==> src/rtl/icache_refill_ctrl.sv <==
// ============================================================================
// Module   : icache_refill_ctrl
// Purpose  : I-cache miss-refill sequencer on the AHB master side. Arbitrates
//            between a demand-miss and a prefetch requester (demand wins),
//            issues one AHB WRAP4 read burst per grant (critical word first),
//            assembles the four returned words into a line and presents it to
//            the cache array as a one-cycle fill strobe.
// Optional : `define REFILL_CWF_EN adds crit_valid / crit_data, a one-cycle
//            early forward of the critical word for demand refills.
// Ports    :
//   clk, rstn                 clock, asynchronous active-low reset
//   dm_req/dm_addr/dm_ack     demand-miss request (level) and grant pulse
//   pf_req/pf_addr/pf_ack     prefetch request (level) and grant pulse
//   haddr/htrans/hburst       AHB address phase outputs
//   hwrite/hsize              AHB constants (read, word)
//   hready/hresp/hrdata       AHB slave response
//   fill_valid/fill_addr      one-cycle line write strobe, line-aligned addr
//   fill_data/fill_is_pf      assembled line, prefetch origin flag
//   refill_err                one-cycle pulse when a burst is aborted
//   busy                      high from grant until return to idle
//   crit_valid/crit_data      (REFILL_CWF_EN only) early critical word
// Revision : 1.0 - initial release
// ============================================================================
`default_nettype none

module icache_refill_ctrl #(
   parameter int ADDR_W = 32,
   parameter int DATA_W = 32
) (
   input  logic                  clk,
   input  logic                  rstn,
   input  logic                  dm_req,
   input  logic [ADDR_W-1:0]     dm_addr,
   output logic                  dm_ack,
   input  logic                  pf_req,
   input  logic [ADDR_W-1:0]     pf_addr,
   output logic                  pf_ack,
   output logic [ADDR_W-1:0]     haddr,
   output logic [1:0]            htrans,
   output logic [2:0]            hburst,
   output logic                  hwrite,
   output logic [2:0]            hsize,
   input  logic                  hready,
   input  logic                  hresp,
   input  logic [DATA_W-1:0]     hrdata,
   output logic                  fill_valid,
   output logic [ADDR_W-1:0]     fill_addr,
   output logic [4*DATA_W-1:0]   fill_data,
   output logic                  fill_is_pf,
   output logic                  refill_err,
   output logic                  busy
`ifdef REFILL_CWF_EN
   ,
   output logic                  crit_valid,
   output logic [DATA_W-1:0]     crit_data
`endif
);

   localparam logic [1:0] HTRANS_IDLE   = 2'b00;
   localparam logic [1:0] HTRANS_NONSEQ = 2'b10;
   localparam logic [1:0] HTRANS_SEQ    = 2'b11;
   localparam logic [2:0] HBURST_SINGLE = 3'b000;
   localparam logic [2:0] HBURST_WRAP4  = 3'b010;

   typedef enum logic [2:0] {
      S_IDLE = 3'd0,
      S_ADDR = 3'd1,
      S_DATA = 3'd2,
      S_FILL = 3'd3,
      S_ERR  = 3'd4
   } state_t;

   state_t                state, state_nxt;

   logic [ADDR_W-1:4]     line_base;   // line address of the current burst
   logic                  src;         // 1: prefetch, 0: demand
   logic [1:0]            acnt;        // address beats accepted so far
   logic [1:0]            dcnt;        // data beats captured so far
   logic                  dp_valid;    // a data phase is outstanding
   logic [1:0]            dp_slot;     // line slot of the outstanding data phase
   logic [4*DATA_W-1:0]   line_q;

   logic                  in_burst;
   logic                  capture;
   logic                  err_hit;
   logic                  grant;

   // Low address bits are forced to zero on grant and never observed.
   logic                  unused_addr_lsbs;
   assign unused_addr_lsbs = ^{dm_addr[1:0], pf_addr[1:0]};

   assign in_burst = (state == S_ADDR) || (state == S_DATA);
   // hready high closes the outstanding data phase (and, in S_ADDR, the
   // current address phase at the same time, since the two overlap).
   assign capture  = in_burst && dp_valid && hready;
   // First cycle of a two-cycle ERROR response.
   assign err_hit  = in_burst && dp_valid && !hready && hresp;
   assign grant    = dm_ack || pf_ack;

   // ------------------------------------------------------------------
   // State register
   // ------------------------------------------------------------------
   always_ff @(posedge clk or negedge rstn) begin
      if (!rstn) state <= S_IDLE;
      else       state <= state_nxt;
   end

   // ------------------------------------------------------------------
   // Next state and grant decode
   // ------------------------------------------------------------------
   always_comb begin
      state_nxt = state;
      dm_ack    = 1'b0;
      pf_ack    = 1'b0;
      case (state)
         S_IDLE: begin
            // Gated by rstn so no grant pulse escapes while in reset.
            if (rstn && dm_req) begin
               dm_ack    = 1'b1;
               state_nxt = S_ADDR;
            end else if (rstn && pf_req) begin
               pf_ack    = 1'b1;
               state_nxt = S_ADDR;
            end
         end
         S_ADDR: begin
            if (err_hit)                      state_nxt = S_ERR;
            else if (hready && acnt == 2'd3)  state_nxt = S_DATA;
         end
         S_DATA: begin
            if (err_hit)                        state_nxt = S_ERR;
            else if (capture && dcnt == 2'd3)   state_nxt = S_FILL;
         end
         S_FILL:  state_nxt = S_IDLE;
         S_ERR:   state_nxt = S_IDLE;
         default: state_nxt = S_IDLE;
      endcase
   end

   // ------------------------------------------------------------------
   // Address phase, beat tracking and line assembly
   // ------------------------------------------------------------------
   always_ff @(posedge clk or negedge rstn) begin
      if (!rstn) begin
         haddr     <= '0;
         htrans    <= HTRANS_IDLE;
         hburst    <= HBURST_SINGLE;
         line_base <= '0;
         src       <= 1'b0;
         acnt      <= 2'd0;
         dcnt      <= 2'd0;
         dp_valid  <= 1'b0;
         dp_slot   <= 2'd0;
         line_q    <= '0;
      end else if (state == S_IDLE) begin
         if (grant) begin
            haddr     <= dm_ack ? {dm_addr[ADDR_W-1:2], 2'b00}
                                : {pf_addr[ADDR_W-1:2], 2'b00};
            line_base <= dm_ack ? dm_addr[ADDR_W-1:4] : pf_addr[ADDR_W-1:4];
            src       <= pf_ack;
            htrans    <= HTRANS_NONSEQ;
            hburst    <= HBURST_WRAP4;
            acnt      <= 2'd0;
            dcnt      <= 2'd0;
            dp_valid  <= 1'b0;
         end
      end else if (in_burst) begin
         if (err_hit) begin
            // Cancel the remaining beats; the line is simply never filled.
            htrans   <= HTRANS_IDLE;
            hburst   <= HBURST_SINGLE;
            dp_valid <= 1'b0;
         end else if (hready) begin
            if (capture) begin
               line_q[dp_slot*DATA_W +: DATA_W] <= hrdata;
               dcnt <= dcnt + 2'd1;
            end
            // The address accepted now owns the next data phase.
            dp_valid <= (state == S_ADDR);
            dp_slot  <= haddr[3:2];
            if (state == S_ADDR) begin
               if (acnt == 2'd3) begin
                  htrans <= HTRANS_IDLE;
                  hburst <= HBURST_SINGLE;
               end else begin
                  htrans <= HTRANS_SEQ;
                  // Wrap inside the 16-byte line; upper bits never change.
                  haddr  <= {haddr[ADDR_W-1:4], haddr[3:2] + 2'd1, 2'b00};
                  acnt   <= acnt + 2'd1;
               end
            end
         end
      end
   end

   // ------------------------------------------------------------------
   // Outputs
   // ------------------------------------------------------------------
   assign hwrite     = 1'b0;
   assign hsize      = 3'b010;
   assign fill_valid = (state == S_FILL);
   assign fill_addr  = {line_base, 4'h0};
   assign fill_data  = line_q;
   assign fill_is_pf = (state == S_FILL) && src;
   assign refill_err = (state == S_ERR);
   assign busy       = (state != S_IDLE) || grant;

`ifdef REFILL_CWF_EN
   // The first capture of a burst is always the critical word.
   assign crit_valid = capture && (dcnt == 2'd0) && !src;
   assign crit_data  = hrdata;
`else
   // No early forward: the demand requester waits for fill_valid.
`endif

endmodule

`default_nettype wire
==> config.mk <==
export PLATFORM = ihp-sg13g2
export DESIGN_NAME = icache_refill_ctrl
export DESIGN_NICKNAME = d
export VERILOG_FILES = /design/src/rtl/icache_refill_ctrl.sv
export SDC_FILE = /design/constraint.sdc
export NUM_CORES = 1
export LEC_CHECK = 0
export BUFFER_PORTS_ARGS = -buffer_cell sg13g2_buf_1
export CORE_UTILIZATION = 51
export CTS_BUF_LIST = sg13g2_buf_16
export DETAILED_ROUTE_END_ITERATION = 8
export PLACE_DENSITY_LB_ADDON = 0.2
export RECOVER_POWER = 50
export REMOVE_ABC_BUFFERS = 1
export SLEW_MARGIN = 0
export SYNTH_ARGS = -nofsm -noshare
export SYNTH_HDL_FRONTEND = slang
export SYNTH_SLANG_ARGS = --single-unit
export TNS_END_PERCENT = 1
==> constraint.sdc <==
create_clock -name clk -period 1.4 [get_ports clk]
set_input_delay 0.21 -clock clk [delete_from_list [all_inputs] [get_ports clk]]
set_output_delay 0.21 -clock clk [all_outputs]
set_load 0.005 [all_outputs]
==> ihp-sg13g2_excerpts/config.mk <==
# Some lines of ihp-sg13g2/config.mk
# A value set with ?= is a default, which the design's own settings replace.
export DONT_USE_CELLS += \
sg13g2_lgcp_1 \
sg13g2_sighold \
sg13g2_slgcp_1 \
sg13g2_dfrbp_2
export IO_PLACER_V ?= Metal2
export IO_PLACER_H ?= Metal3
export MIN_ROUTING_LAYER    ?= Metal2
export MAX_ROUTING_LAYER    ?= Metal5
==> ihp-sg13g2_excerpts/tech.lef <==
# Some lines of ihp-sg13g2/lef/sg13g2_tech.lef
LAYER Metal2
  TYPE ROUTING ;
  DIRECTION VERTICAL ;
  PITCH 0.48 ;
  WIDTH 0.20 ;
END Metal2
LAYER Metal3
  TYPE ROUTING ;
  DIRECTION HORIZONTAL ;
  PITCH 0.42 ;
  WIDTH 0.20 ;
END Metal3
LAYER Metal4
  TYPE ROUTING ;
  DIRECTION VERTICAL ;
  PITCH 0.48 ;
  WIDTH 0.20 ;
END Metal4
LAYER Metal5
  TYPE ROUTING ;
  DIRECTION HORIZONTAL ;
  PITCH 0.42 ;
  WIDTH 0.20 ;
END Metal5
# Some lines of ihp-sg13g2/lef/sg13g2_stdcell.lef
SITE CoreSite
  CLASS CORE ;
  SIZE 0.48 BY 3.78 ;
END CoreSite
==> ihp-sg13g2_excerpts/setRC.tcl <==
# Some lines of ihp-sg13g2/setRC.tcl
# kohm/um and pF/um, for estimates until the routed wires are extracted.
set_layer_rc -layer Metal2 -resistance 2.53519E-03 -capacitance 1.69121E-04
set_layer_rc -layer Metal3 -resistance 1.54329E-03 -capacitance 1.82832E-04
set_layer_rc -layer Metal4 -resistance 6.31424E-04 -capacitance 1.66454E-04
set_layer_rc -layer Metal5 -resistance 6.84051E-04 -capacitance 8.57431E-05
set_wire_rc -signal -resistance 2.07259E-03 -capacitance 1.73072E-04
set_wire_rc -clock -resistance 2.48603E-03 -capacitance 1.44812E-04
==> ihp-sg13g2_excerpts/cells.lib <==
/* An excerpt, not the whole library; the values are those that the flow read. Cells: for some kinds
   of gate, the type with the most instances after synthesis of the first run. Some cells of the
   worst setup path after layout of the first run are included. Delay tables are given for some arcs
   of that path, cut to the rows and columns near its slews and loads. Further tables are examples,
   with their first few index points only. Everything else is left out. */
/* ihp-sg13g2/lib/sg13g2_stdcell_typ_1p20V_25C.lib */
library (sg13g2_stdcell_typ_1p20V_25C) {
  delay_model : table_lookup;
  capacitive_load_unit (1,pf);
  leakage_power_unit : "1pW";
  time_unit : "1ns";
  voltage_unit : "1V";
  nom_temperature : 25;
  nom_voltage : 1.2;
  operating_conditions (sg13g2_stdcell_typ_1p20V_25C) {
    process : 1;
    temperature : 25;
    voltage : 1.2;
  }
  lu_table_template (TIMING_DELAY_7x7ds1) {
    variable_1 : input_net_transition;
    variable_2 : total_output_net_capacitance;
  }
  power_lut_template (passive_POWER_7x1ds1) {
    variable_1 : input_transition_time;
  }
  cell (sg13g2_buf_1) {
    area : 7.2576;
    cell_leakage_power : 110.317;
    pin (X) {
      direction : "output";
      function : "A";
    }
    pin (A) {
      direction : "input";
      capacitance : 0.00226339;
    }
  }
  cell (sg13g2_buf_2) {
    area : 9.072;
    pin (X) {
      direction : "output";
      function : "A";
      timing () {
        related_pin : "A";
        timing_sense : positive_unate;
        timing_type : combinational;
        cell_rise (TIMING_DELAY_7x7ds1) {
          index_1 ("0.0186, 0.0966, 0.174");
          index_2 ("0.0468, 0.078");
          values ( \
            "0.126202, 0.169967", \
            "0.164723, 0.20844", \
            "0.190429, 0.234213" \
          );
        }
      }
    }
    pin (A) {
      direction : "input";
      capacitance : 0.00261926;
    }
  }
  cell (sg13g2_dfrbpq_1) {
    area : 48.9888;
    cell_leakage_power : 510.516;
    pin (Q) {
      direction : "output";
      function : "IQ";
      timing () {
        related_pin : "CLK";
        timing_sense : non_unate;
        timing_type : rising_edge;
        cell_fall (TIMING_DELAY_7x7ds1) {
          index_1 ("0.0186, 0.0966");
          index_2 ("0.001, 0.0234");
          values ( \
            "0.154285, 0.209118", \
            "0.191894, 0.246853" \
          );
        }
      }
    }
    pin (CLK) {
      direction : "input";
      capacitance : 0.00276968;
      internal_power () {
        rise_power (passive_POWER_7x1ds1) {
          index_1 ("0.0186, 0.0966, 0.174");
          values ( \
            "0.0110468, 0.0106605, 0.0106869" \
          );
        }
      }
    }
    pin (D) {
      direction : "input";
      capacitance : 0.00141962;
    }
    pin (RESET_B) {
      direction : "input";
      capacitance : 0.00508666;
    }
    ff (IQ,IQN) {
      clear : "RESET_B'";
      clocked_on : "CLK";
      next_state : "D";
    }
  }
  cell (sg13g2_mux2_1) {
    area : 18.144;
    cell_leakage_power : 246.339;
    pin (X) {
      direction : "output";
      function : "(!S*A0)+(S*A1)";
    }
    pin (A0) {
      direction : "input";
      capacitance : 0.00278055;
    }
    pin (A1) {
      direction : "input";
      capacitance : 0.00288461;
    }
    pin (S) {
      direction : "input";
      capacitance : 0.00505031;
    }
  }
  cell (sg13g2_nand2_1) {
    area : 7.2576;
    cell_leakage_power : 81.2456;
    pin (Y) {
      direction : "output";
      function : "!(A*B)";
    }
    pin (A) {
      direction : "input";
      capacitance : 0.00288593;
    }
    pin (B) {
      direction : "input";
      capacitance : 0.00297812;
    }
  }
  cell (sg13g2_nor2_1) {
    area : 7.2576;
    pin (Y) {
      direction : "output";
      function : "!(A+B)";
      timing () {
        related_pin : "A";
        timing_sense : negative_unate;
        timing_type : combinational;
        cell_rise (TIMING_DELAY_7x7ds1) {
          index_1 ("0.0186, 0.0966");
          index_2 ("0.001, 0.0234");
          values ( \
            "0.0419479, 0.172917", \
            "0.0656106, 0.20404" \
          );
        }
      }
    }
    pin (A) {
      direction : "input";
      capacitance : 0.00304068;
    }
    pin (B) {
      direction : "input";
      capacitance : 0.00291906;
    }
  }
  cell (sg13g2_o21ai_1) {
    area : 9.072;
    cell_leakage_power : 126.64;
    pin (Y) {
      direction : "output";
      function : "!((A1+A2)*B1)";
    }
    pin (A1) {
      direction : "input";
      capacitance : 0.00337155;
    }
    pin (A2) {
      direction : "input";
      capacitance : 0.0033406;
    }
    pin (B1) {
      direction : "input";
      capacitance : 0.00320963;
    }
  }
  cell (sg13g2_or3_2) {
    area : 14.5152;
    pin (X) {
      direction : "output";
      function : "(A+B+C)";
      timing () {
        related_pin : "A";
        timing_sense : positive_unate;
        timing_type : combinational;
        cell_fall (TIMING_DELAY_7x7ds1) {
          index_1 ("0.0186, 0.0966");
          index_2 ("0.001, 0.0468");
          values ( \
            "0.167108, 0.257825", \
            "0.194383, 0.285691" \
          );
        }
      }
    }
    pin (A) {
      direction : "input";
      capacitance : 0.00258569;
    }
    pin (B) {
      direction : "input";
      capacitance : 0.00252154;
    }
    pin (C) {
      direction : "input";
      capacitance : 0.00239671;
    }
  }
}
* The excerpt's cells in the synthesized netlist of the first run
** Cells by type
- mux2_1 :: number 214, total area 3882.8 sq um
- dfrbpq_1 :: number 200, total area 9797.8 sq um
- o21ai_1 :: number 16, total area 145.2 sq um
- buf_1 :: number 15, total area 108.9 sq um
- nand2_1 :: number 10, total area 72.6 sq um
- nor2_1 :: number 9, total area 65.3 sq um
- buf_2 :: number 7, total area 63.5 sq um
- other types (22) :: number 84, total area 1197.4 sq um
- all cells :: number 555, total area 15333.4 sq um

* Cell delays on the worst setup path of the routed design of the first run
Loads are pin plus wire capacitance. Wire resistance can move a delay away from a plain table lookup.
** Launch
- Path kind :: reg-to-reg
- Clock arrival at the launching flip-flop :: 0.2864 ns
** Arcs
- dfrbpq_1 :: pins CLK -> Q, transitions rise -> fall, input wire delay 0.0000 ns, slew at the input 0.0209 ns, fanout 4, load 0.0188 pF, arc delay 0.1987 ns
- or3_2 :: pins A -> X, transitions fall -> fall, input wire delay 0.0003 ns, slew at the input 0.0654 ns, fanout 2, load 0.0176 pF, arc delay 0.2163 ns
- buf_2 :: pins A -> X, transitions fall -> fall, input wire delay 0.0002 ns, slew at the input 0.0619 ns, fanout 6, load 0.0292 pF, arc delay 0.1190 ns
- nor2_1 :: pins A -> Y, transitions fall -> rise, input wire delay 0.0005 ns, slew at the input 0.0572 ns, fanout 3, load 0.0159 pF, arc delay 0.1429 ns
- buf_1 :: pins A -> X, transitions rise -> rise, input wire delay 0.0001 ns, slew at the input 0.1483 ns, fanout 5, load 0.0295 pF, arc delay 0.1806 ns
- buf_2 :: pins A -> X, transitions rise -> rise, input wire delay 0.0002 ns, slew at the input 0.1265 ns, fanout 8, load 0.0494 pF, arc delay 0.1780 ns
- mux2_1 :: pins S -> X, transitions rise -> fall, input wire delay 0.0006 ns, slew at the input 0.1080 ns, fanout 1, load 0.0039 pF, arc delay 0.1836 ns
** At the end point
- Arrival :: 1.5075 ns
- Required time :: 1.5649 ns
- Setup slack :: 0.0574 ns

==> impl_metrics.yaml, run 1 <==
run_status:
  status: "finished with violations"
  violations: "fanout limit"
floorplan:
  io_pins: 309
  die_h_um: 208.4
  start_util_pct: 52.17
  die_w_um: 208.4
  core_region_area_mm2: 0.02939
  tapCellCount: 0
  dieArea_mm2: 0.04343
  rows: 45
sta:
  finalHoldWorstSlack_ps: 118.9
  period_share_pct: 95.90
  rsz0062_at_grt: "true"
  finalSetupViolCount: 0
  slew_viol_final: 0
  finalSetupTns_ps: 0
  tightestPinTransition_ps: 267.1
  fmax_ghz: 0.7448
  min_period_ps: 1343
  hold_viol: 0
  max_slew_margin_pct: 89.35
  drv_fanout: 1
  fin_skew_ps: 8.050
synthesis:
  syn_inst: 555
  ys_seq_area_share_pct: 63.90
  ys_warn_count: 1
  synthTopCellsByCount: "mux2_1 (214), dfrbpq_1 (200), o21ai_1 (16)"
  ys_top_cells_by_area: "dfrbpq_1 (64%), mux2_1 (25%), buf_8 (2.0%)"
  synthFlopType: "dfrbpq_1"
  synthDistinctLibCells: 29
  synth_seq_cells: 200
  synth.most_common_cell: "mux2_1"
  synth.avg_cell_area_um2: 27.63
  yosys.area.top_type_share_pct: 63.90
  syn_area_mm2: 0.01533
  synth_top_area_cell: "dfrbpq_1"
global_routing:
  grt_overflow: 0
  grt_max_degree: 17
  antenna_found_initial: 0
  grt_pass1_vias: 6276
  grtUsageTotal_pct: 9.888
  grt_pass1_wl_um: 47830
clocking:
  cts_tree: "built"
  cts_root_buf: "buf_16"
  cts_hold_buffers: 0
  max-clock-path-buffers: 3
  insertion_delay_ps: 290
  clkTransAtPathRegs_ps: 20
  cts-buffers-inserted: 49
  clock_sinks: 200
  htree_num_levels: 5
placed_design:
  hpwl_um: 26110
  gp_congestion: 0.6402
  dp.cells: 895
  io_buffers: 292
worst_setup_path:
  crit_arrival_ps: 1510
  reg2reg_slack_ps: 60
  startpoint_type: "register"
  path_class: "reg2reg"
  crit_fanout: 8
  required_ps: 1560
  end_kind: "register"
finish:
  area_delta_synth_final_pct: 29.39
  antenna_cells: 0
  final_core_util_pct: 67.50
  nets: 1052
  final.fill_count: 1250
  fin_cells: 956
  drive_above_1_share_pct: 8.159
power_and_ir_drop:
  combPwrFrac_pct: 19.2
  pwr-share-seq_pct: 51.7
  power_mw: 24.30
  p_leak_nw: 775.9
  power.internal_mw: 19.27
  powerDensity_mw_per_mm2: 1225
  p_clk_share_pct: 29.1
  switching_power_mw: 5.020
  swShare_pct: 20.66
  ir_worst_vdd_v: 0.01279
run:
  maxCapViolations: 0
routing:
  drt_iter0_markers: 206
  remaining_drc_errors: 0
  ant_nets: 0
  drt-vias-per-instance: 5.860
  wl_per_cell_um: 34.24
  routed_wl_um: 32740
  first_pass_iters: 4
  vias: 5602
worst_hold_path:
  hp-class: "in2reg"
==> metrics by stage <==
step                      area, um^2  worst slack [ps]
after floorplan                14640             -1402
after global placement         17510             71.18
after detailed placement       17510             7.970
after CTS                      19800             19.76
after global routing           19840            -1.193
final                          19840             57.38
==> logic make-up (layout without fill, tap and decap cells) <==
kind of cell / Yosys count / in the layout / synth area share, %
buf+inv: 49 / 440 / 5.076
xor+xnor: 1 / 1 / 0.09466
other cells: 2 / 12 / 0.09466
flops: 200 / 200 / 63.90
simple gates: 63 / 63 / 3.763
compound gates: 26 / 26 / 1.751
mux: 214 / 214 / 25.32
==> area by class of cell <==
cell class              instances  area (um^2)  share of cell area (%)
flip-flops and latches        200         9800                   49.39
inverters                       3        16.33                 0.08230
repair buffers                380         2925                   14.74
tie cells                      12        87.09                  0.4390
clock inverters                 8        43.55                  0.2195
clock buffers                  49         2223                   11.20
multi-input cells             304         4746                   23.92
==> repair_timing <==
| action | in CTS | in global routing |
|---|---|---|
| pin swaps | 1 | 2 |
| setup endpoints to repair | 2 | 128 |
| setup buffers | 2 | 2 |
| gates resized for setup | 2 | 8 |
==> cells in the final DEF, fill, tap and decap left out <==
cell,netlist,routed
and3_1,3,2
or3_2,0,2
and2_1,6,6
a22oi_1,2,2
nand2_1,10,10
xor2_1,1,1
nor3_1,3,3
nor2b_2,1,1
a221oi_1,4,4
tiehi,1,1
buf_2,7,8
nand3b_1,3,3
buf_16,4,49
buf_1,15,356
or2_1,1,1
tielo,1,11
nand4_1,2,2
o21ai_1,16,16
or3_1,3,1
nor2b_1,5,5
a21oi_1,2,2
inv_1,3,11
buf_8,13,4
dfrbpq_1,200,199
and3_2,0,1
buf_4,7,12
a21o_1,2,2
mux2_1,214,214
nand3_1,9,9
nor2_1,9,9
nand2b_1,8,8
dfrbpq_2,0,1
==> layer usage <==
layer	share of wire, %	wire length [um]	GRT usage [%]	up-vias
Metal2	51	16700	23.33	2642
Metal1	-	-	-	2911
Metal5	0	0	0	-
Metal4	0.77	253	0.08198	0
Metal3	48	15780	16.75	49
==> final timing paths <==
path | startpoint | end | cells past startpoint
max in group asynchronous | rstn | fill_data[63] | 5
worst min register to register | state[2] | state[2] | 1
worst max register to register | state[2] | line_base[19] | 6
worst min-delay path | dm_addr[2] | haddr[2] | 3
min in group asynchronous | rstn | htrans[1] | 2
worst max-delay path | state[2] | line_base[19] | 6
==> critical path, cell delays in order (launching register included) <==
cell and delay [ps]:
dfrbpq_1 200, or3_2 220, buf_2 120, nor2_1 140, buf_1 180, buf_2 180, mux2_1 180
==> power by group through the flow <==
stage / Clock, mW / Combinational [mW] / Sequential, mW
2_1_floorplan: 0 / 2.47 / 12.3
3_3_place_gp: 0 / 4.56 / 12.5
3_5_place_dp: 0 / 4.67 / 12.6
4_1_cts: 7.11 / 4.73 / 12.6
5_1_grt: 7.34 / 5.08 / 12.8
6_report: 7.07 / 4.67 / 12.6
==> sequential cells by signal, indices dropped and copies added, names as in the netlist <==
register and cells:
hburst 1, line_base 28, htrans 2, src 1
dp_slot 2, dcnt 2, state 3, fill_data 128
acnt 2, haddr 30, dp_valid 1
(Power assumes the default switching activity.)
==> inputs of run 2 (changes only) <==
Settings changed: CORE_MARGIN set to 22.
==> impl_metrics.yaml, run 2 (synthesized netlist as in run 1, its figures left out) <==
run_status:
  violations: "fanout limit"
  status: "finished with violations"
finish:
  antenna_cells: 0
  fin_cells: 959
  largest_reg_flops: 128
  final_cell_mix: "buf_1 (353), mux2_1 (214), dfrbpq_1 (198)"
  drive_above_1_share_pct: 8.863
  area_delta_synth_final_pct: 30.36
  final_common_cell: "buf_1"
  nets: 1055
worst_setup_path:
  r2r_start: "state[1]"
  startpoint_type: "register"
  critPathLaunch: "state[2]"
  reg2reg_slack_ps: 120
  required_ps: 1190
  crit_fanout: 8
  crit_arrival_ps: 1090
  path_class: "reg2out"
  end_kind: "output pin"
  rr_endpoint: "fill_data[3]"
  rr_worst_depth: 7
clocking:
  cts_root_buf: "buf_16"
  clock_sinks: 200
  max-clock-path-buffers: 3
  insertion_delay_ps: 290
  htree_num_levels: 5
  cts_tree: "built"
  clkTransAtPathRegs_ps: 20
  cts-buffers-inserted: 49
floorplan:
  start_util_pct: 52.02
  dieArea_mm2: 0.04726
  tapCellCount: 0
  die_w_um: 217.4
  die_h_um: 217.4
  core_region_area_mm2: 0.02947
  io_pins: 309
  rows: 45
global_routing:
  grt_max_degree: 17
  grtUsageTotal_pct: 9.438
  grt_pass1_vias: 6404
  antenna_found_initial: 0
  grt_pass1_wl_um: 50520
  grt_overflow: 0
routing:
  remaining_drc_errors: 0
  first_pass_iters: 4
  vias: 5682
  drt-vias-per-instance: 5.925
  wl_per_cell_um: 35.25
  routed_wl_um: 33810
  ant_nets: 0
  drt_iter0_markers: 209
power_and_ir_drop:
  power_mw: 24.39
  ir_worst_vdd_v: 0.009331
  p_leak_nw: 781.4
  powerDensity_mw_per_mm2: 1220
placed_design:
  hpwl_um: 27100
  io_buffers: 292
  dp.cells: 900
  gp_congestion: 0.6424
worst_hold_path:
  min_to: "haddr[2]"
  hp-class: "in2reg"
  hp-start: "dm_addr[2]"
  worstHoldPathCells: 3
sta:
  min_period_ps: 1301
  fmax_ghz: 0.7684
  finalSetupViolCount: 0
  max_slew_margin_pct: 89.17
  drv_fanout: 1
  rsz0062_at_grt: "false"
  period_share_pct: 92.95
  tightestPinTransition_ps: 271.4
  fin_skew_ps: 4.603
  hold_viol: 0
  slew_viol_final: 0
  finalHoldWorstSlack_ps: 142.4
run:
  maxCapViolations: 0
-- run 2: timing repair --
item                                   in CTS  in global routing
setup buffers                               2                  0
pin swaps                                   1                  0
hold buffers                                0                  0
endpoints found under the hold margin       0                  0
setup endpoints to repair                   1                 29
resized for setup                           1                  6
gates cloned                                0                  0
-- run 2: cell type report --
type | count | area (um^2)
multi-input cells | 304 | 4756
tie cells | 12 | 87.09
repair buffers | 383 | 3063
flip-flops and latches | 200 | 9801
inverters | 3 | 16.33
fillers | 1231 | 9486
clock inverters | 8 | 43.55
clock buffers | 49 | 2223
-- run 2: per-layer routing --
metal | routed length [um] | share of wire [%] | vias up | track usage (%)
Metal1 | - | - | 2917 | -
Metal3 | 15920 | 47 | 88 | 15.55
Metal2 | 17260 | 51 | 2677 | 22.81
Metal5 | 0 | 0 | - | 0
Metal4 | 632 | 1.9 | 0 | 0.2052
-- run 2: critical path, cell delays in order, from the launching register on --
cell      delay, ps
dfrbpq_2        200
or3_2           200
nor2_1          110
buf_8           120
buf_8            90
buf_1            80
-- run 2: metrics by stage --
step	area, um^2	utilization [%]	TNS [ps]	setup WS, ps
6_report	19990	67.82	0	98.66
5_1_grt	19990	67.82	0	1.947
4_1_cts	19980	67.77	0	24.38
3_5_place_dp	17690	60.03	0	23.32
3_3_place_gp	17690	60.03	0	60.65
2_1_floorplan	14640	-	-151360	-1402
-- run 2: how the worst max path moves through the flow --
stage | to | slack, ps | depth (start not counted)
after global routing | fill_is_pf | 2 | 5
after CTS | fill_data[3] | 20 | 7
after global placement | fill_data[7] | 60 | 7
final | dm_ack | 100 | 5
after floorplan | haddr[3] | -1400 | 3
after detailed placement | fill_data[3] | 20 | 7
-- run 2: power by group --
part	internal [mW]	switching [mW]
Clock	5.09	1.97
Combinational	2.75	2.05
Sequential	11.5	1.04
==> inputs of run 3 (changes only) <==
Settings changed: CAP_MARGIN set to 20, CORE_ASPECT_RATIO set to 0.9.
==> impl_metrics.yaml, run 3 (synthesized netlist as in run 1, its figures left out) <==
clocking:
  clock_sinks: 200
  max-clock-path-buffers: 3
  htree_num_levels: 5
  cts_tree: "built"
  cts_hold_buffers: 0
  cts-buffers-inserted: 49
  cts_root_buf: "buf_16"
  insertion_delay_ps: 290
  clkTransAtPathRegs_ps: 20
sta:
  drv_fanout: 1
  finalSetupViolCount: 0
  finalSetupTns_ps: 0
  tightestPinTransition_ps: 245.9
  period_share_pct: 94.59
  layout_setup_ws_ps: 75.79
  fin_skew_ps: 9.812
  rsz0062_at_grt: "true"
  fmax_ghz: 0.7552
  hold_viol: 0
  max_slew_margin_pct: 90.19
  min_period_ps: 1324
  slew_viol_final: 0
  finalHoldWorstSlack_ps: 120.0
worst_setup_path:
  cpLargestDelayFamily: "simple AND/OR/NAND/NOR gates"
  crit_arrival_ps: 1110
  slowest_stage: "or3_2"
  rr_endpoint: "fill_data[60]"
  r2r_start: "state[1]"
  reg2reg_slack_ps: 100
  rr_worst_depth: 6
  crit_fanout: 5
  required_ps: 1190
  path_class: "reg2out"
  max_stage_delay_ps: 240
  end_kind: "output pin"
  startpoint_type: "register"
  crit_path_frequent_cell: "buf_2"
  worst-path-buf-inv: 3
  path_depth: 5
  crit_chain: "or3_2 -> nor2_2 -> buf_2 -> buf_2 -> buf_1"
global_routing:
  grt_max_degree: 17
  grtUsageTotal_pct: 9.436
  antenna_found_initial: 0
  grt_overflow: 0
  grt_pass1_wl_um: 49530
  grt_pass1_vias: 6280
run_status:
  violations: "fanout limit"
  status: "finished with violations"
placed_design:
  gp_congestion: 0.6448
  hpwl_um: 27580
  placed_area_mm2: 0.01759
  place_ws_ps: 24.51
  io_buffers: 292
  dp.cells: 902
finish:
  final_common_cell: "buf_1"
  antenna_cells: 0
  final.fill_count: 1265
  final_area_mm2: 0.01988
  fin_cells: 960
  drive_above_1_share_pct: 8.750
  area_delta_synth_final_pct: 29.68
  final_core_util_pct: 67.07
  largest_reg_flops: 128
  nets: 1056
  final_cell_mix: "buf_1 (353), mux2_1 (214), dfrbpq_1 (200)"
run:
  maxCapViolations: 0
routing:
  ant_nets: 0
  drt_iter0_markers: 237
  route.metal3.wl_um: 16550
  vias: 5651
  drt-vias-per-instance: 5.886
  remaining_drc_errors: 0
  wl_metal4_um: 431
  wl_per_cell_um: 35.54
  routed_wl_um: 34120
  metal2Wirelength_um: 17140
  first_pass_iters: 4
floorplan:
  rows: 43
  die_h_um: 208.5
  tapCellCount: 0
  start_util_pct: 51.72
  die_w_um: 226.8
  core_region_area_mm2: 0.02965
  dieArea_mm2: 0.04728
  io_pins: 309
worst_hold_path:
  worstHoldPathCells: 3
  min_to: "haddr[2]"
  hp-class: "in2reg"
  hp-start: "dm_addr[2]"
power_and_ir_drop:
  p_leak_nw: 792.0
  power_mw: 24.37
  powerDensity_mw_per_mm2: 1226
  ir_worst_vdd_v: 0.01286
==> run 3: worst max path at each step <==
| stage | slack, ps | start | to |
|---|---|---|---|
| after global routing | -10 | state[2] | dm_ack |
| final | 80 | state[2] | dm_ack |
| after global placement | 40 | hready | fill_data[52] |
| after detailed placement | 20 | hready | fill_data[50] |
| after CTS | 30 | state[0] | fill_is_pf |
| after floorplan | -1400 | state[1] | haddr[3] |
==> run 3: repair_timing <==
| item | in CTS | in global routing |
|---|---|---|
| gates resized for setup | 1 | 8 |
| pin swaps | 0 | 3 |
| setup buffers | 0 | 1 |
| setup endpoints to repair | 1 | 35 |
==> run 3: layout make-up <==
| type | instances | area (um^2) | share of cell area [%] |
|---|---|---|---|
| flip-flops and latches | 200 | 9798 | 49.27 |
| tie cells | 12 | 87.09 | 0.4380 |
| repair buffers | 384 | 2968 | 14.93 |
| multi-input cells | 304 | 4748 | 23.88 |
| inverters | 3 | 16.33 | 0.08212 |
| clock inverters | 8 | 43.55 | 0.2190 |
| clock buffers | 49 | 2223 | 11.18 |
==> run 3: where the power goes <==
| part | internal [mW] | total, mW | switching [mW] |
|---|---|---|---|
| combinational | 2.73 | 4.76 | 2.03 |
| sequential | 11.5 | 12.5 | 1.03 |
| clock | 5.09 | 7.09 | 2.01 |
| total | 19.3 | 24.4 | 5.06 |
==> run 3: routing by layer <==
metal   vias to the layer above  GRT usage, %  part of all wire (%)
Metal1                     2912             -                     -
Metal4                        2        0.1239                   1.3
Metal5                        -             0                0.0029
Metal2                     2678         22.06                    50
Metal3                       59         16.24                    48
==> run 3: worst reg2reg max path, stage by stage, from the launching register on <==
cell      delay, ps
dfrbpq_1        200
xor2_1          180
and3_2          210
nand3b_1        150
buf_4           120
buf_2           150
mux2_1          170
